<file path="src/rtl/div_reconstructor.sv">
// Pipelined dividend rebuilder: dividend = quotient * divisor + remainder.
// Shift-add, one divisor bit per stage, one operation per clock, fixed latency of DIVISOR_W.
module div_reconstructor #(
    parameter int DIVISOR_W  = 16,
    parameter int DIVIDEND_W = 32
) (
    input  logic                  clk,
    input  logic                  reset,
    input  logic                  valid_in,
    input  logic [DIVIDEND_W-1:0] quotient,
    input  logic [DIVISOR_W-1:0]  divisor,
    input  logic [DIVIDEND_W-1:0] remainder,
    output logic                  valid_out,
    output logic [DIVIDEND_W-1:0] dividend,
    output logic                  overflow,
    output logic                  rem_err
);

    localparam int ACC_W = DIVIDEND_W + DIVISOR_W;

    // Index 0 is the accept register; index k holds partial sums of divisor bits below k.
    logic [ACC_W-1:0]      r_acc  [DIVISOR_W];
    logic [DIVIDEND_W-1:0] r_q    [DIVISOR_W];
    logic [DIVISOR_W-1:0]  r_d    [DIVISOR_W];
    logic                  r_rerr [DIVISOR_W];
    logic                  r_vld  [DIVISOR_W];

    logic [ACC_W-1:0]      w_sum  [DIVISOR_W];

    always_comb begin
        for (int k = 0; k < DIVISOR_W; k++) begin
            w_sum[k] = r_acc[k];
            if (r_d[k][k]) begin
                w_sum[k] = r_acc[k] + (ACC_W'(r_q[k]) << k);
            end
        end
    end

    always_ff @(posedge clk or negedge reset) begin
        if (!reset) begin
            for (int k = 0; k < DIVISOR_W; k++) begin
                r_acc[k]  <= '0;
                r_q[k]    <= '0;
                r_d[k]    <= '0;
                r_rerr[k] <= 1'b0;
                r_vld[k]  <= 1'b0;
            end
            valid_out <= 1'b0;
            dividend  <= '0;
            overflow  <= 1'b0;
            rem_err   <= 1'b0;
        end else begin
            r_vld[0] <= valid_in;
            if (valid_in) begin
                r_acc[0]  <= ACC_W'(remainder);
                r_q[0]    <= quotient;
                r_d[0]    <= divisor;
                r_rerr[0] <= (remainder >= DIVIDEND_W'(divisor));
            end
            for (int k = 1; k < DIVISOR_W; k++) begin
                r_vld[k] <= r_vld[k-1];
                if (r_vld[k-1]) begin
                    r_acc[k]  <= w_sum[k-1];
                    r_q[k]    <= r_q[k-1];
                    r_d[k]    <= r_d[k-1];
                    r_rerr[k] <= r_rerr[k-1];
                end
            end
            // The last divisor bit is folded into the output register to keep latency at DIVISOR_W.
            valid_out <= r_vld[DIVISOR_W-1];
            if (r_vld[DIVISOR_W-1]) begin
                dividend <= w_sum[DIVISOR_W-1][DIVIDEND_W-1:0];
                overflow <= |w_sum[DIVISOR_W-1][ACC_W-1:DIVIDEND_W];
                rem_err  <= r_rerr[DIVISOR_W-1];
            end
        end
    end

endmodule

</file>
<file path="config.mk">
export PLATFORM = asap7
export DESIGN_NAME = div_reconstructor
export DESIGN_NICKNAME = d
export VERILOG_FILES = /design/src/rtl/div_reconstructor.sv
export SDC_FILE = /design/constraint.sdc
export NUM_CORES = 2
export LEC_CHECK = 0
export ABC_AREA = 1
export BUFFER_PORTS_ARGS = -buffer_cell BUFx2_ASAP7_75t_R
export CORE_AREA = 0.8 0.8 49.5 49.7
export CORNER = BC
export CTS_CLUSTER_DIAMETER = 10
export DETAILED_ROUTE_END_ITERATION = 8
export DIE_AREA = 0 0 50.3 50.5
export PLACE_DENSITY = 0.84
export SLEW_MARGIN = 20
export SYNTH_ARGS = -nofsm -noshare
export SYNTH_HDL_FRONTEND = slang
export SYNTH_SLANG_ARGS = --single-unit
</file>
<file path="constraint.sdc">
# times in ps, capacitances in fF
create_clock -name clk -period 315 [get_ports clk]
set_input_delay 15.75 -clock clk [delete_from_list [all_inputs] [get_ports clk]]
set_output_delay 15.75 -clock clk [all_outputs]
set_load 5 [all_outputs]
</file>
== After elaboration in Yosys (flattened, before gate mapping) ==
Cells that the tools add are included.
Word-level totals
  flip-flop bits (word level): 1587
  logic and storage cells: 118
  input bits: 83
Cells by class
  magnitude comparators: 1
  muxes and demuxes: 16
  reduce and logical (&&, ||, !) cells: 1
  add/subtract/negate cells: 16
Operators by type and width (number)
  $mux W48: 16
  $add A48 B33 Y48: 1
  $add A48 B34 Y48: 1
  $add A48 B35 Y48: 1
  $add A48 B36 Y48: 1
  $add A48 B37 Y48: 1
  $add A48 B38 Y48: 1
  $add A48 B39 Y48: 1
  $add A48 B40 Y48: 1
  $add A48 B41 Y48: 1
  $add A48 B42 Y48: 1
  $add A48 B43 Y48: 1
  $add A48 B44 Y48: 1
  $add A48 B45 Y48: 1
  $add A48 B46 Y48: 1
  $add A48 B47 Y48: 1
  $add A32 B32 Y33: 1
  $ge A32 B16 Y1: 1
  $reduce_or A16 Y1: 1

== Longest topological paths before layout ==
  depth after elaboration: 3
  depth in mapped cells: 15
  gate-level depth less buffers: 15

== Worst setup path before layout ==
Ideal clock, no wire load.
  kind: register -> register
  start point: register r_acc[532] (netlist name)
  end point: register r_acc[512] (netlist name)
  setup slack: 43.4 ps
  stages on the path, launching flop included: 14
  arrival: 256.6 ps
  path through: DFFASRHQNx1 > NOR2x1 > FAx1 > NOR2x1 > OA21x2 > AOI21x1 > OAI21x1 > AOI21x1 > INVx1 > NAND2x1 > OAI21x1 > XOR2x2 > OAI21x1 > NAND2x1
Between the ends
  word-level cells in the longest chain between the ends: 2
Ends and longest elaborated chain
  start, declared: line 22  | logic [ACC_W-1:0] r_acc [DIVISOR_W];
  start signal, assigned by index: line 63  | r_acc[k] <= w_sum[k-1];
  $add A48 B36 Y48: line 34  | w_sum[k] = r_acc[k] + (ACC_W'(r_q[k]) << k);
  $mux W48: line 33  | if (r_d[k][k]) begin
No other way between the ends.
A chain may end at the register's enable or synchronous reset.

== Final worst setup path ==
  start point: register r_q[481] (netlist name)
  end point: register r_acc[700] (netlist name)
Between the ends
  word-level cells in the longest chain between the ends: 2
Ends and longest elaborated chain
  start, declared: line 23  | logic [DIVIDEND_W-1:0] r_q [DIVISOR_W];
  start signal, assigned by index: line 64  | r_q[k] <= r_q[k-1];
  $add A32 B32 Y33: line 34
  $mux W48: line 33
No other way between the ends.

==> results.txt <==
Status - finished, violations left
Violated checks - negative setup slack
CP startpoint - r_q[481]$_DFFE_PN0P_
Top-area cell type share of the netlist area - 0.361
Finished Cell Area - 0.00158 mm2
GR Util M4 - 0.0165
Biggest area consumer among synthesized cells - DFFASRHQNx1
Die Span X - 50.3 um
Post-route ant nets - 0
First-pass GRT wire length - 49,600 um
Final hold slack - 18.3 ps
Initial Utilization - 0.595
P&R area growth vs syn - 11.6%
Arrival @ worst endpoint - 382 ps
Total Neg Setup Slack - -0.337 ps
Top cells by instance count after synthesis - AO21x1, INVx1, NOR2x1, DFFASRHQNx1, AND2x2
Maximum clock rate - 3.17 GHz
Worst VDD drop - 0.0169 V
Layout Cells excl Fill - 13.6k
CP cell instances - INVx1 -> FAx1 -> NOR2x1 -> OA21x2 -> AOI21x1 -> OAI21x1 -> AOI21x1 -> INVx1 -> NAND2x1 -> OAI21x1 -> XOR2x2 -> OAI21x1 -> NAND2x1
GR Overflow Total - 0
Slowest stage cell, crit path - DFFASRHQNx1
FF-to-FF Start - r_q[481]$_DFFE_PN0P_
Pre-CTS WS - 24.1 ps
Root buffer cell - BUFx16f
Clk sinks - 1,347
MaxCap Viol Count - 0
Core Region - 0.00238 mm2
CTS H-tree lvls - 3
Share of cells above drive strength 1 - 0.230
Power per cell area - 23,300 mW/mm2
# IOs - 118
Sequential-to-total area share from yosys stat - 0.361
Worst Skew - 11.0 ps
First-pass iteration count of the detailed router - 5
Worst min-delay path category - in2async
GR Util M3 - 0.351
First DRT Iteration DRCs - 2,306
Synth top area cells - DFFASRHQNx1, AO21x1, NOR2x1
Most common cell in the synthesized netlist - AO21x1
Nets - 13.1k
Cts bufs inserted - 83
Final-report hold violation count - 0
Period minus WS final - 315 ps
Vias in the first global route - 96.8k
Dpl cell area - 0.00148 mm2
Largest net degree at the start of global routing - 106
Worst Path Required - 382 ps
DIE AREA - 0.00254 mm2
CP Capture Type - flip-flop
Die height - 50.5 um
Final cycle utilization of the critical path - 1.00
CP Launch Type - flip-flop
Post-Synthesis Cells - 11.1k
Vias per Instance - 7.62
Post-Syn Area - 0.00142 mm2
Worst setup margin - -0.261 ps
Fill cell count - 10.8k
Type of the worst setup path - reg2reg
Synth Warn # - 1
Actual slew at the worst max-slew pin - 246 ps
Post-DP HPWL - 22,800 um
Number of remaining DRC errors - 0
RSZ-0062 raised after global routing - no
Clock Path Buffers - 3
GRT Total Usage - 0.147
Routed len/inst - 2.33 um
Async set-reset flop share out of synthesis - 1.00
Rel. slew slack - 0.230
Clk Latency, worst-skew pair - 84 ps
RD Place Congestion - 0.624
Ant. Diodes - 0
Leakage - 0.830 uW
Slew Limit Fails - 0
GR Util M2 - 0.301
Most used flip-flop cell after synthesis - DFFASRHQNx1
CTS tree - built
Cell variety after synth - 46
Via count - 103k
WL final - 31,600 um
Final Setup Violations - 2
Worst-path clk slew - 15 ps
Bufs and invs on worst path - 2
Post-cts gate resize count - 0
Mean Syn Cell Area - 0.127 um2
Crit-path max cell delay - 57 ps
FP Rows - 181
CP Max Fanout - 4
Worst path most repeated cell - OAI21x1
Yosys reg bits - 1,347
Cell Count Post-Placement - 12.7k
Most Crowded Layer GR - M3
IO Port Bufs - 117
Top delay family on crit path - compound AO/OA/AOI/OAI gates
-- area by class of cell --
class / count / area [um2] / area share
Multi-Input combinational cell: 7763 / 805 / 0.510
Sequential cell: 1347 / 511 / 0.323
Clock inverter: 42 / 11.3 / 0.00717
Timing Repair Buffer: 903 / 70.3 / 0.0445
Tap cell: 453 / 13.2 / 0.00836
Inverter: 1588 / 69.8 / 0.0442
Tie cell: 1347 / 58.9 / 0.0373
Clock buffer: 113 / 40.3 / 0.0255
-- cells by family (layout without fill, tap and decap cells) --
group / count (synthesis) / after routing / share of synthesized area
AOI/OAI and AO/OA: 3777 / 3777 / 0.279
and+or+nand+nor: 3161 / 3161 / 0.198
buffers and inverters: 1991 / 2646 / 0.0705
DFF: 1347 / 1347 / 0.361
xor gates and xnor gates: 687 / 687 / 0.0779
adders and majority gates: 138 / 138 / 0.0136
other: 1 / 1347 / 0.0000309
-- flip-flops by register name, indices dropped and copies added, names as in the netlist, 16 cells and up --
register / cells
dividend: 32
r_acc: 632
r_d: 136
r_q: 512
r_rerr: 16
r_vld: 16
-- timing repair --
item | in CTS | in global routing
hold buffers | 656 | 0
setup buffers | 0 | 0
endpoints found under the hold margin | 1078 | 0
endpoints found under the setup margin | 0 | 3
-- metrics by stage --
step | util | power [uW]
5_1_grt | 0.664 | 37900
6_report | 0.664 | 36800
3_3_place_gp | 0.622 | 29400
2_1_floorplan | - | 27500
3_5_place_dp | 0.622 | 29700
4_1_cts | 0.664 | 36600
-- cell usage in the layout (no fill, tap or decap), types with 212 or more instances in the layout --
master,synthesis,layout
XNOR2x2,235,235
TIEHIx1,1,1347
INVx1,1576,1562
XOR2x2,443,443
AND2x2,842,842
BUFx2,385,780
NOR2x1,1366,1366
AO22x1,216,216
OAI21x1,705,705
OA21x2,212,212
NAND2x1,754,754
AO21x1,1712,1712
DFFASRHQNx1,1347,1347
AOI21x1,824,824
-- per-layer routing --
metal  up-vias  wire length (um)
M4         918              2670
M5          12              1340
M3        6754             18000
M6          10                 4
M2       57301              9560
M1       38256                 -
M7           -                23
-- tightest hold or removal path, cell delays in order --
cell and delay [ps]:
BUFx2 10, BUFx2 11, BUFx2 12, BUFx8 15, BUFx2 25, BUFx3 24
-- final timing paths --
check                                    endpoint  cells after the start  slack, ps
max                        r_acc[700]$_DFFE_PN0P_                     13       -0.3
min                          r_q[298]$_DFFE_PN0P_                      6         18
max reg2reg                r_acc[700]$_DFFE_PN0P_                     13       -0.3
min reg2reg                r_acc[241]$_DFFE_PN0P_                      1         30
max in group asynchronous  r_rerr[14]$_DFFE_PN0P_                      8        140
min in group clk             r_d[240]$_DFFE_PN0P_                      8         24
-- power breakdown --
| group | switching (uW) | leakage, uW | internal, uW |
|---|---|---|---|
| Clock | 2730 | 0.0469 | 3990 |
| Combinational | 10800 | 0.627 | 9070 |
| Sequential | 2270 | 0.156 | 7910 |
| Total | 15800 | 0.830 | 21000 |
(Power assumes the default switching activity.)
